==> src/rtl/tm1638_pkg.sv <==
// Shared TM1638 constants and types for the key reader (and the display writer,
// which reuses the command constants and the SCLK phase generator).
package tm1638_pkg;

  localparam logic [7:0] CMD_READ_KEYS = 8'h42;
  localparam int KEY_BYTES = 4;
  localparam int KEY_BITS  = 8;
  localparam int RX_BITS   = KEY_BYTES * 8;

  typedef enum logic [2:0] {
    ST_IDLE,
    ST_SETUP,
    ST_CMD,
    ST_WAIT,
    ST_READ,
    ST_DONE
  } tm1638_rd_state_t;

  // Key Si lives in bit 0 (S1..S4) or bit 4 (S5..S8) of read byte (i-1)%4.
  function automatic logic [KEY_BITS-1:0] keys_from_rx(input logic [RX_BITS-1:0] rx);
    logic [KEY_BITS-1:0] k;
    k = '0;
    for (int b = 0; b < KEY_BYTES; b++) begin
      k[b]     = rx[8*b];
      k[b + 4] = rx[8*b + 4];
    end
    return k;
  endfunction

  // Lowest pressed key wins; 0 means nothing pressed.
  function automatic logic [3:0] key_code_f(input logic [KEY_BITS-1:0] k);
    logic [3:0] code;
    code = 4'd0;
    for (int i = KEY_BITS - 1; i >= 0; i--) begin
      if (k[i]) code = 4'(i + 1);
    end
    return code;
  endfunction

endpackage

==> src/rtl/tm1638_key_reader_if.sv <==
// Bundles the user handshake and the TM1638 pin signals of the key reader.
interface tm1638_key_reader_if;
  import tm1638_pkg::*;

  // start is sampled only while idle; busy is high from the cycle after an
  // accepted start through the done cycle; done pulses for one cycle with
  // keys/key_code updated in that same cycle.
  logic                start;
  logic                busy;
  logic                done;
  logic [KEY_BITS-1:0] keys;
  logic [3:0]          key_code;
  logic                stb;
  logic                sclk;
  logic                dio_o;
  logic                dio_oe;
  logic                dio_i;

  modport master (
    output start, dio_i,
    input  busy, done, keys, key_code, stb, sclk, dio_o, dio_oe
  );

  modport slave (
    input  start, dio_i,
    output busy, done, keys, key_code, stb, sclk, dio_o, dio_oe
  );

endinterface

==> src/rtl/tm1638_sclk_gen.sv <==
// SCLK half-period counter: strobes ph_end on the last cycle of each phase and
// flips phase_hi there. clr restarts it in a high phase (the STB setup time).
module tm1638_sclk_gen #(
  parameter int CLK_DIV = 50
) (
  input  logic clk,
  input  logic rst,
  input  logic clr,
  input  logic en,
  output logic ph_end,
  output logic phase_hi
);

  localparam int CW = (CLK_DIV > 1) ? $clog2(CLK_DIV) : 1;
  localparam logic [CW-1:0] CNT_MAX = CW'(CLK_DIV - 1);

  logic [CW-1:0] cnt_q, cnt_d;
  logic          phase_q, phase_d;

  always_comb begin
    ph_end  = en && (cnt_q == CNT_MAX);
    cnt_d   = cnt_q;
    phase_d = phase_q;
    if (clr) begin
      cnt_d   = '0;
      phase_d = 1'b1;
    end else if (ph_end) begin
      cnt_d   = '0;
      phase_d = ~phase_q;
    end else if (en) begin
      cnt_d = cnt_q + 1'b1;
    end
  end

  always_ff @(posedge clk) begin
    if (rst) begin
      cnt_q   <= '0;
      phase_q <= 1'b1;
    end else begin
      cnt_q   <= cnt_d;
      phase_q <= phase_d;
    end
  end

  assign phase_hi = phase_q;

endmodule

==> src/rtl/tm1638_key_reader.sv <==
// TM1638 key-scan reader: sends the read-keys command, reads 4 bytes LSB first
// and reduces them to an 8-bit pressed mask plus a priority-encoded key number.
module tm1638_key_reader
  import tm1638_pkg::*;
#(
  parameter int CLK_DIV     = 50,
  parameter int WAIT_CYCLES = 100
) (
  input  logic                 clk,
  input  logic                 rst,
  tm1638_key_reader_if.slave   bus,
  output tm1638_rd_state_t     dbg_state
);

  localparam int WW = (WAIT_CYCLES > 1) ? $clog2(WAIT_CYCLES) : 1;
  localparam logic [WW-1:0] WAIT_LAST = WW'(WAIT_CYCLES - 1);
  localparam logic [4:0]    CMD_LAST  = 5'd7;
  localparam logic [4:0]    RX_LAST   = 5'(RX_BITS - 1);

  tm1638_rd_state_t    state_q, state_d;
  logic                busy_q, busy_d, done_q, done_d;
  logic                stb_q, stb_d, sclk_q, sclk_d;
  logic                dio_o_q, dio_o_d, dio_oe_q, dio_oe_d;
  logic [KEY_BITS-1:0] keys_q, keys_d;
  logic [3:0]          key_code_q, key_code_d;
  logic [7:0]          tx_q, tx_d;
  logic [RX_BITS-1:0]  rx_q, rx_d;
  logic [4:0]          bit_q, bit_d;
  logic [WW-1:0]       wait_q, wait_d;
  logic [KEY_BITS-1:0] rx_keys;

  logic gen_clr, gen_en, ph_end, phase_hi;

  assign gen_clr = (state_q == ST_IDLE) && bus.start;
  assign gen_en  = (state_q == ST_SETUP) || (state_q == ST_CMD) || (state_q == ST_READ);
  assign rx_keys = keys_from_rx(rx_q);

  tm1638_sclk_gen #(.CLK_DIV(CLK_DIV)) u_sclk_gen (
    .clk      (clk),
    .rst      (rst),
    .clr      (gen_clr),
    .en       (gen_en),
    .ph_end   (ph_end),
    .phase_hi (phase_hi)
  );

  always_comb begin
    state_d    = state_q;
    busy_d     = busy_q;
    done_d     = done_q;
    stb_d      = stb_q;
    sclk_d     = sclk_q;
    dio_o_d    = dio_o_q;
    dio_oe_d   = dio_oe_q;
    keys_d     = keys_q;
    key_code_d = key_code_q;
    tx_d       = tx_q;
    rx_d       = rx_q;
    bit_d      = bit_q;
    wait_d     = wait_q;
    case (state_q)
      ST_IDLE: if (bus.start) begin
        state_d  = ST_SETUP;
        busy_d   = 1'b1;
        stb_d    = 1'b0;
        sclk_d   = 1'b1;
        dio_oe_d = 1'b1;
        dio_o_d  = 1'b0;
        tx_d     = CMD_READ_KEYS;
        bit_d    = '0;
      end
      ST_SETUP: if (ph_end) begin
        state_d = ST_CMD;
        sclk_d  = 1'b0;
        dio_o_d = tx_q[0];
        tx_d    = tx_q >> 1;
        bit_d   = '0;
      end
      ST_CMD: if (ph_end) begin
        if (!phase_hi) begin
          sclk_d = 1'b1;
        end else if (bit_q == CMD_LAST) begin
          // Release DIO while SCLK is high so the chip's first drive never fights us.
          state_d  = ST_WAIT;
          dio_oe_d = 1'b0;
          dio_o_d  = 1'b0;
          wait_d   = '0;
        end else begin
          sclk_d  = 1'b0;
          dio_o_d = tx_q[0];
          tx_d    = tx_q >> 1;
          bit_d   = bit_q + 1'b1;
        end
      end
      ST_WAIT: begin
        if (wait_q == WAIT_LAST) begin
          state_d = ST_READ;
          sclk_d  = 1'b0;
          bit_d   = '0;
        end else begin
          wait_d = wait_q + 1'b1;
        end
      end
      ST_READ: if (ph_end) begin
        if (!phase_hi) begin
          sclk_d = 1'b1;
          rx_d   = {bus.dio_i, rx_q[RX_BITS-1:1]};
        end else if (bit_q == RX_LAST) begin
          state_d    = ST_DONE;
          stb_d      = 1'b1;
          done_d     = 1'b1;
          keys_d     = rx_keys;
          key_code_d = key_code_f(rx_keys);
        end else begin
          sclk_d = 1'b0;
          bit_d  = bit_q + 1'b1;
        end
      end
      ST_DONE: begin
        state_d = ST_IDLE;
        done_d  = 1'b0;
        busy_d  = 1'b0;
      end
      default: state_d = ST_IDLE;
    endcase
  end

  always_ff @(posedge clk) begin
    if (rst) begin
      state_q    <= ST_IDLE;
      busy_q     <= 1'b0;
      done_q     <= 1'b0;
      stb_q      <= 1'b1;
      sclk_q     <= 1'b1;
      dio_o_q    <= 1'b0;
      dio_oe_q   <= 1'b0;
      keys_q     <= '0;
      key_code_q <= '0;
      tx_q       <= '0;
      rx_q       <= '0;
      bit_q      <= '0;
      wait_q     <= '0;
    end else begin
      state_q    <= state_d;
      busy_q     <= busy_d;
      done_q     <= done_d;
      stb_q      <= stb_d;
      sclk_q     <= sclk_d;
      dio_o_q    <= dio_o_d;
      dio_oe_q   <= dio_oe_d;
      keys_q     <= keys_d;
      key_code_q <= key_code_d;
      tx_q       <= tx_d;
      rx_q       <= rx_d;
      bit_q      <= bit_d;
      wait_q     <= wait_d;
    end
  end

  assign bus.busy     = busy_q;
  assign bus.done     = done_q;
  assign bus.stb      = stb_q;
  assign bus.sclk     = sclk_q;
  assign bus.dio_o    = dio_o_q;
  assign bus.dio_oe   = dio_oe_q;
  assign bus.keys     = keys_q;
  assign bus.key_code = key_code_q;
  assign dbg_state    = state_q;

endmodule

==> src/flat_wrapper.sv <==
// flat-port wrapper written by rule: the top's interface ports become plain ports
module tm1638_key_reader_flat import tm1638_pkg::*;
#(
  parameter int CLK_DIV     = 50,
  parameter int WAIT_CYCLES = 100
)
  (clk, rst, dbg_state, bus_start, bus_dio_i, bus_busy, bus_done, bus_keys, bus_key_code, bus_stb, bus_sclk, bus_dio_o, bus_dio_oe);
  tm1638_key_reader_if bus_i ();
  input  logic clk;
  input  logic rst;
  output tm1638_rd_state_t dbg_state;
  input wire logic [$bits(bus_i.start)-1:0] bus_start;
  input wire logic [$bits(bus_i.dio_i)-1:0] bus_dio_i;
  output wire logic [$bits(bus_i.busy)-1:0] bus_busy;
  output wire logic [$bits(bus_i.done)-1:0] bus_done;
  output wire logic [$bits(bus_i.keys)-1:0] bus_keys;
  output wire logic [$bits(bus_i.key_code)-1:0] bus_key_code;
  output wire logic [$bits(bus_i.stb)-1:0] bus_stb;
  output wire logic [$bits(bus_i.sclk)-1:0] bus_sclk;
  output wire logic [$bits(bus_i.dio_o)-1:0] bus_dio_o;
  output wire logic [$bits(bus_i.dio_oe)-1:0] bus_dio_oe;
  assign bus_i.start = bus_start;
  assign bus_i.dio_i = bus_dio_i;
  assign bus_busy = bus_i.busy;
  assign bus_done = bus_i.done;
  assign bus_keys = bus_i.keys;
  assign bus_key_code = bus_i.key_code;
  assign bus_stb = bus_i.stb;
  assign bus_sclk = bus_i.sclk;
  assign bus_dio_o = bus_i.dio_o;
  assign bus_dio_oe = bus_i.dio_oe;
  tm1638_key_reader #(.CLK_DIV(CLK_DIV), .WAIT_CYCLES(WAIT_CYCLES)) u_core (.clk(clk), .rst(rst), .bus(bus_i), .dbg_state(dbg_state));
endmodule
==> config.mk <==
export PLATFORM = asap7
export DESIGN_NAME = tm1638_key_reader_flat
export DESIGN_NICKNAME = d
export VERILOG_FILES = /design/src/rtl/tm1638_pkg.sv /design/src/rtl/tm1638_key_reader_if.sv /design/src/rtl/tm1638_sclk_gen.sv /design/src/rtl/tm1638_key_reader.sv /design/src/flat_wrapper.sv
export SDC_FILE = /design/constraint.sdc
export NUM_CORES = 1
export LEC_CHECK = 0
export BUFFER_PORTS_ARGS = -buffer_cell BUFx2_ASAP7_75t_R
export CAP_MARGIN = 0
export CORE_ASPECT_RATIO = 1.5
export CORE_MARGIN = 1
export CORE_UTILIZATION = 45
export CORNER = TC
export CTS_CLUSTER_SIZE = 24
export DETAILED_ROUTE_END_ITERATION = 8
export HOLD_SLACK_MARGIN = 5.0
export MAX_ROUTING_LAYER = M5
export PLACE_DENSITY = 0.72
export SKIP_CTS_REPAIR_TIMING = 1
export SLEW_MARGIN = 15
export SYNTH_ARGS = -nofsm -noshare
export SYNTH_HDL_FRONTEND = slang
export SYNTH_HIERARCHICAL = 1
export SYNTH_MINIMUM_KEEP_SIZE = 0
export SYNTH_SLANG_ARGS = --single-unit
==> constraint.sdc <==
# times in ps, capacitances in fF
create_clock -name clk -period 460 [get_ports clk]
set_clock_uncertainty 10 [all_clocks]
set_input_delay 115 -clock clk [delete_from_list [all_inputs] [get_ports clk]]
set_output_delay 115 -clock clk [all_outputs]
set_load 1 [all_outputs]
Word-level counts from Yosys, hierarchy flattened
Cells that the tools add are included.
{ "totals": {"inputBits": 4, "word_cells": 133, "register_bits": 80} }
{ "classes": {"muxes": 65, "bitwise_logic": 1, "n_eq_ne": 23, "reduce_logical": 26, "n_addsub": 3} }
{ "op_table": {"columns": ["operator", "count"], "rows": [
  ["$mux 5", 9],
  ["$mux 8", 5],
  ["$mux 4", 8],
  ["$mux 7", 4],
  ["$mux 3", 9],
  ["$pmux 5 s5", 1],
  ["$pmux 8 s3", 1],
  ["$mux 1", 20],
  ["$reduce_and 5->1", 4],
  ["$ne 2x2->1 const B", 8],
  ["$pmux 3 s5", 1],
  ["$pmux 7 s2", 1],
  ["$reduce_and 10->1", 1],
  ["$reduce_bool 2->1", 5],
  ["$reduce_and 9->1", 1],
  ["$ne 2x1->1 const B", 4],
  ["$pmux 1 s2", 4],
  ["$reduce_and 4->1", 2],
  ["$reduce_and 8->1", 1],
  ["$add 7x1->7 const B", 1],
  ["$eq 7x7->1 const B", 1],
  ["$add 6x1->6 const B", 1],
  ["$eq 3x2->1 const B", 2],
  ["$eq 3x3->1 const B", 2],
  ["19 further kinds", 22]
]} }

Logic depth before layout (Yosys ltp)
{ "depth": {"depth_word": 8, "mapped_depth": 14, "mapped_depth_nobuf": 11} }

Hierarchy
The synthesis kept the hierarchy.
{ "modules_own_cells": {"columns": ["module", "instances", "area_each_um2", "cells_each"], "rows": [
  ["tm1638_key_reader", 1, 53.071, 418],
  ["tm1638_sclk_gen", 1, 4.768, 37]
]} }

Worst setup path before layout
Ideal clock, no wire load.
{ "synth_timing": {"path_kind": "reg-to-reg", "start": "register u_core.state_q[0] (netlist: u_core/dbg_state[0])", "end": "register u_core.bit_q[3]", "arrival_time_ps": 444.7, "path_stages_with_launch": 14, "setup_ps": 6.8, "t_required_ps": 443.2, "setup_slack_ps": -1.5, "cell_sequence": "DFFHQNx1 -> BUFx6f -> BUFx3 -> XOR2x2 -> AND2x2 -> OR2x2 -> INVx1 -> OR3x1 -> NOR2x1 -> INVx1 -> OA211x2 -> OR3x1 -> OR4x1 -> AO33x2"} }
{ "synth_between": {"elab_chain_cells": 6} }
{ "synth_rtl": {"columns": ["item", "line", "text"], "rows": [
  ["start, declared", "tm1638_key_reader.sv:20", "tm1638_rd_state_t state_q, state_d;"],
  ["start signal, assigned", "tm1638_key_reader.sv:144", "state_q <= state_d;"],
  ["$eq 3x1->1 or $eq 3x2->1 (tied branches)", "tm1638_key_reader.sv:35", "assign gen_en = (state_q == ST_SETUP) || (state_q == ST_CMD) || (state_q == ST_READ);"],
  ["$logic_or 1x1->1", "tm1638_key_reader.sv:35", null],
  ["$logic_or 1x1->1 *", "tm1638_key_reader.sv:35", null],
  ["named net u_core.gen_en", "tm1638_key_reader.sv:32", "logic gen_clr, gen_en, ph_end, phase_hi;"],
  ["$logic_and 1x1->1 *", "tm1638_sclk_gen.sv:21", "ph_end = en && (cnt_q == CNT_MAX);"],
  ["named net u_core.ph_end", "tm1638_key_reader.sv:32", null],
  ["$ne 2x1->1 (no source line)", null, null],
  ["$reduce_and 10->1 (no source line) *", null, null],
  ["end signal, assigned", "tm1638_key_reader.sv:155", "bit_q <= bit_d;"],
  ["end, declared", "tm1638_key_reader.sv:28", "logic [4:0] bit_q, bit_d;"]
]} }
Mark *: on every way through the listed nets, which the timed path passes. The rest lies on a longest branch.
A chain may end at the register's enable or synchronous reset.

Worst setup path after layout
{ "layout_timing": {"start": "register u_core.state_q[1] (netlist: u_core/dbg_state[1])", "end": "register u_core.bit_q[3]"} }
Same word-level chain as after synthesis.

==> reports/results.ini <==
[timing]
fin_setup_tns_ps=0
drv_slew=0
setup_viol=0
rsz0062_at_grt=no
final.period_utilization_pct=97.98
whs_ps=48.09
finalHoldViolations=0
relSlewSlack_pct=69.33
clock.fmax_mhz=2219
worstMarginPinSlew_ps=98.15
layout_min_cycle_time_ps=450.7

[yosys]
synth_comb_area_leader=simple AND/OR/NAND/NOR gates
avgSynthCellArea_um2=0.1271
ys_ff_latch=79
synth_compound_area_share_pct=25.08
synth_seq_area_share_pct=39.83
ys.warnings.count=34
synth_ff_type=DFFHQNx1
syn-cell-area_um2=57.84
yosys.area.top_type=DFFHQNx1
synthSimpleGateAreaFrac_pct=25.13
syn_nets=459
synth_xor_area_share_pct=0.8319
async_flop_share_pct=0
synth_cell_types=38
netlist.area_leader.share_pct=39.83
netlist_instances=455
synthAdderAreaFrac_pct=0
yosys-top-cells-area=DFFHQNx1 40%, OA211x2 10%, NAND2x1 8.0%, INVx1 4.8%, AO21x1 3.9%

[setup_path]
critical_path.startpoint=u_core/dbg_state[1]
r2r-end=u_core/bit_q[3]
worstPathCellList=XOR2x2 -> AND2x2 -> OR2x2 -> INVx2 -> OR3x1 -> NOR2x1 -> INVx1 -> OA211x2 -> OR3x1 -> OR4x1 -> AO33x2
cp_common_cell=OR3x1
setup.worst_path.class=reg2reg
max_stage_delay_ps=61
crit_cells=11
r2r-start=u_core/dbg_state[1]
critPathLaunchType=flop
crit_family=simple AND/OR/NAND/NOR gates
critPathMaxFanout=6
crit_end=u_core/bit_q[3]
critPathRequiredTime_ps=510
reg2regPathDepth=11
reg2reg_slack_ps=9
endpoint_kind=flop
arrival_ps=501
cp_num_buf_inv=2
slowest_stage=DFFHQNx1

[floorplanning]
rows=51
core-area_um2=126.4
die_w_um=11.26
die_h_um=15.88
initial_utilization_pct=45.76
die_area_um2=178.8
boundaryPins=25

[placement]
dpl_cell_area_um2=61.28
gp_congestion=0.5720
place.port_buffers=24
dp_hpwl_um=777.6

[cts]
clock_latency_ps=65
clock-sinks=79
htreeDepth=3
clk_path_buf_depth=2
clkTransAtPathRegs_ps=28
cts_made_buffers=9
root_buffer=BUFx4
cts_tree=built

[final_layout]
drive_above_1_share_pct=31.52
fill_cells=663
area_growth_pct=10.86
antennaDiodeCount=0
final_area_um2=64.12
layout_common_cells=79 x DFFHQNx1, 62 x INVx1, 53 x NAND2x1
layout_commonest_cell=DFFHQNx1
nets=478

[worst_hold_path]
hold_path_depth=1
min_path_type=reg2reg

[route]
firstDrtPassIters=4
drtIter0Drc=153
drc=0
vias_per_cell=6.843
via_count=3976
antenna_left=0
wl_um=1056
wire_per_inst_um=1.818

[power]
power.density_mw_per_mm2=8609
power.total_uw=552.0
leakagePower_uw=0.06014
vdd_ir_drop_max_uv=2163

[global_route]
grt_max_degree=51
grt_pass1_vias=3744
grt_first_pass_wirelength_um=1716
grtUsageTotal_pct=9.643
grt.overflow.total=0

[job]
cap_violations=0

[run_status]
status=finished, final reports clean

[metrics by stage]
step                      setup WS [ps]  cells  util, %
final                             9.296    581    50.73
after detailed placement          20.17    565    48.48
after global placement            27.64    565    48.48
after global routing             0.1246    581    50.73
after CTS                         12.08    581    50.73
after floorplan                  0.8311    455        -
[kinds of logic (layout without fill, tap and decap cells)]
logic type             count (synthesis)  count (layout)
XOR/XNOR                               3               3
AO/OA/AOI/OAI                        125             125
AND/OR/NAND/NOR                      155             155
flip-flops                            79              79
buffers and inverters                 93             117
[worst reg2reg max path, stage delays in order, from the launching register on]
cell and delay [ps]:
DFFHQNx1 61, XOR2x2 45, AND2x2 29, OR2x2 27
INVx2 13, OR3x1 42, NOR2x1 31, INVx1 23
OA211x2 43, OR3x1 42, OR4x1 40, AO33x2 42
[area by class of cell]
| class | instances | area (um^2) | share of cell area [%] |
|---|---|---|---|
| Sequential cell | 79 | 23.04 | 35.93 |
| Inverter | 66 | 2.974 | 4.638 |
| Multi-Input combinational cell | 283 | 29.52 | 46.04 |
| Tap cell | 102 | 2.974 | 4.638 |
| Timing Repair Buffer | 35 | 2.770 | 4.320 |
| Clock buffer | 12 | 1.997 | 3.115 |
| Clock inverter | 4 | 0.8456 | 1.319 |
[routing by layer]
layer / share of wire [%] / routed length (um) / GRT usage [%]
M2: 38 / 402 / 15.08
M3: 54 / 572 / 16.68
M4: 5.5 / 58 / 2.038
M5: 2.2 / 23 / 1.766
M6: 0 / 0 / -
M7: 0 / 0 / -
[synthesized netlist by cell type (all sizes together) (4+ instances only)]
cell and count:
AND4 10, AND2 9, AOI211 6, AOI21 7, NAND2 53, AND5 4, BUF 27, AND3 21
NOR2 11, OR2 7, INV 66, AO21 26, OR4 8, DFFHQN 79, OA211 51, OAI21 7
OR5 5, OR3 24, OA21 15
[flip-flops by register name (all words and copies together) (netlist names), 3 cells and up]
name	cells
u_core/bus.key_code	4
u_core/bit_q	5
u_core/bus.keys	8
u_core/rx_q	32
u_core/dbg_state	3
u_core/u_sclk_gen/cnt_q	6
u_core/wait_q	7
u_core/tx_q	7
[worst min path at each step]
stage,start,end
after CTS,u_core/tx_q[6],u_core/tx_q[6]
after global placement,u_core/tx_q[6],u_core/tx_q[6]
after floorplan,u_core/bus.key_code[1],u_core/bus.key_code[1]
after detailed placement,u_core/tx_q[6],u_core/tx_q[6]
after global routing,u_core/tx_q[6],u_core/tx_q[6]
final,u_core/tx_q[6],u_core/tx_q[6]
[power breakdown]
group          switching, uW  total [uW]  leakage (uW)  internal [uW]
sequential              8.79         229        0.0173            220
clock                   80.7         174       0.00335           93.4
combinational           83.9         149        0.0395           65.1
(Power assumes the default switching activity.)
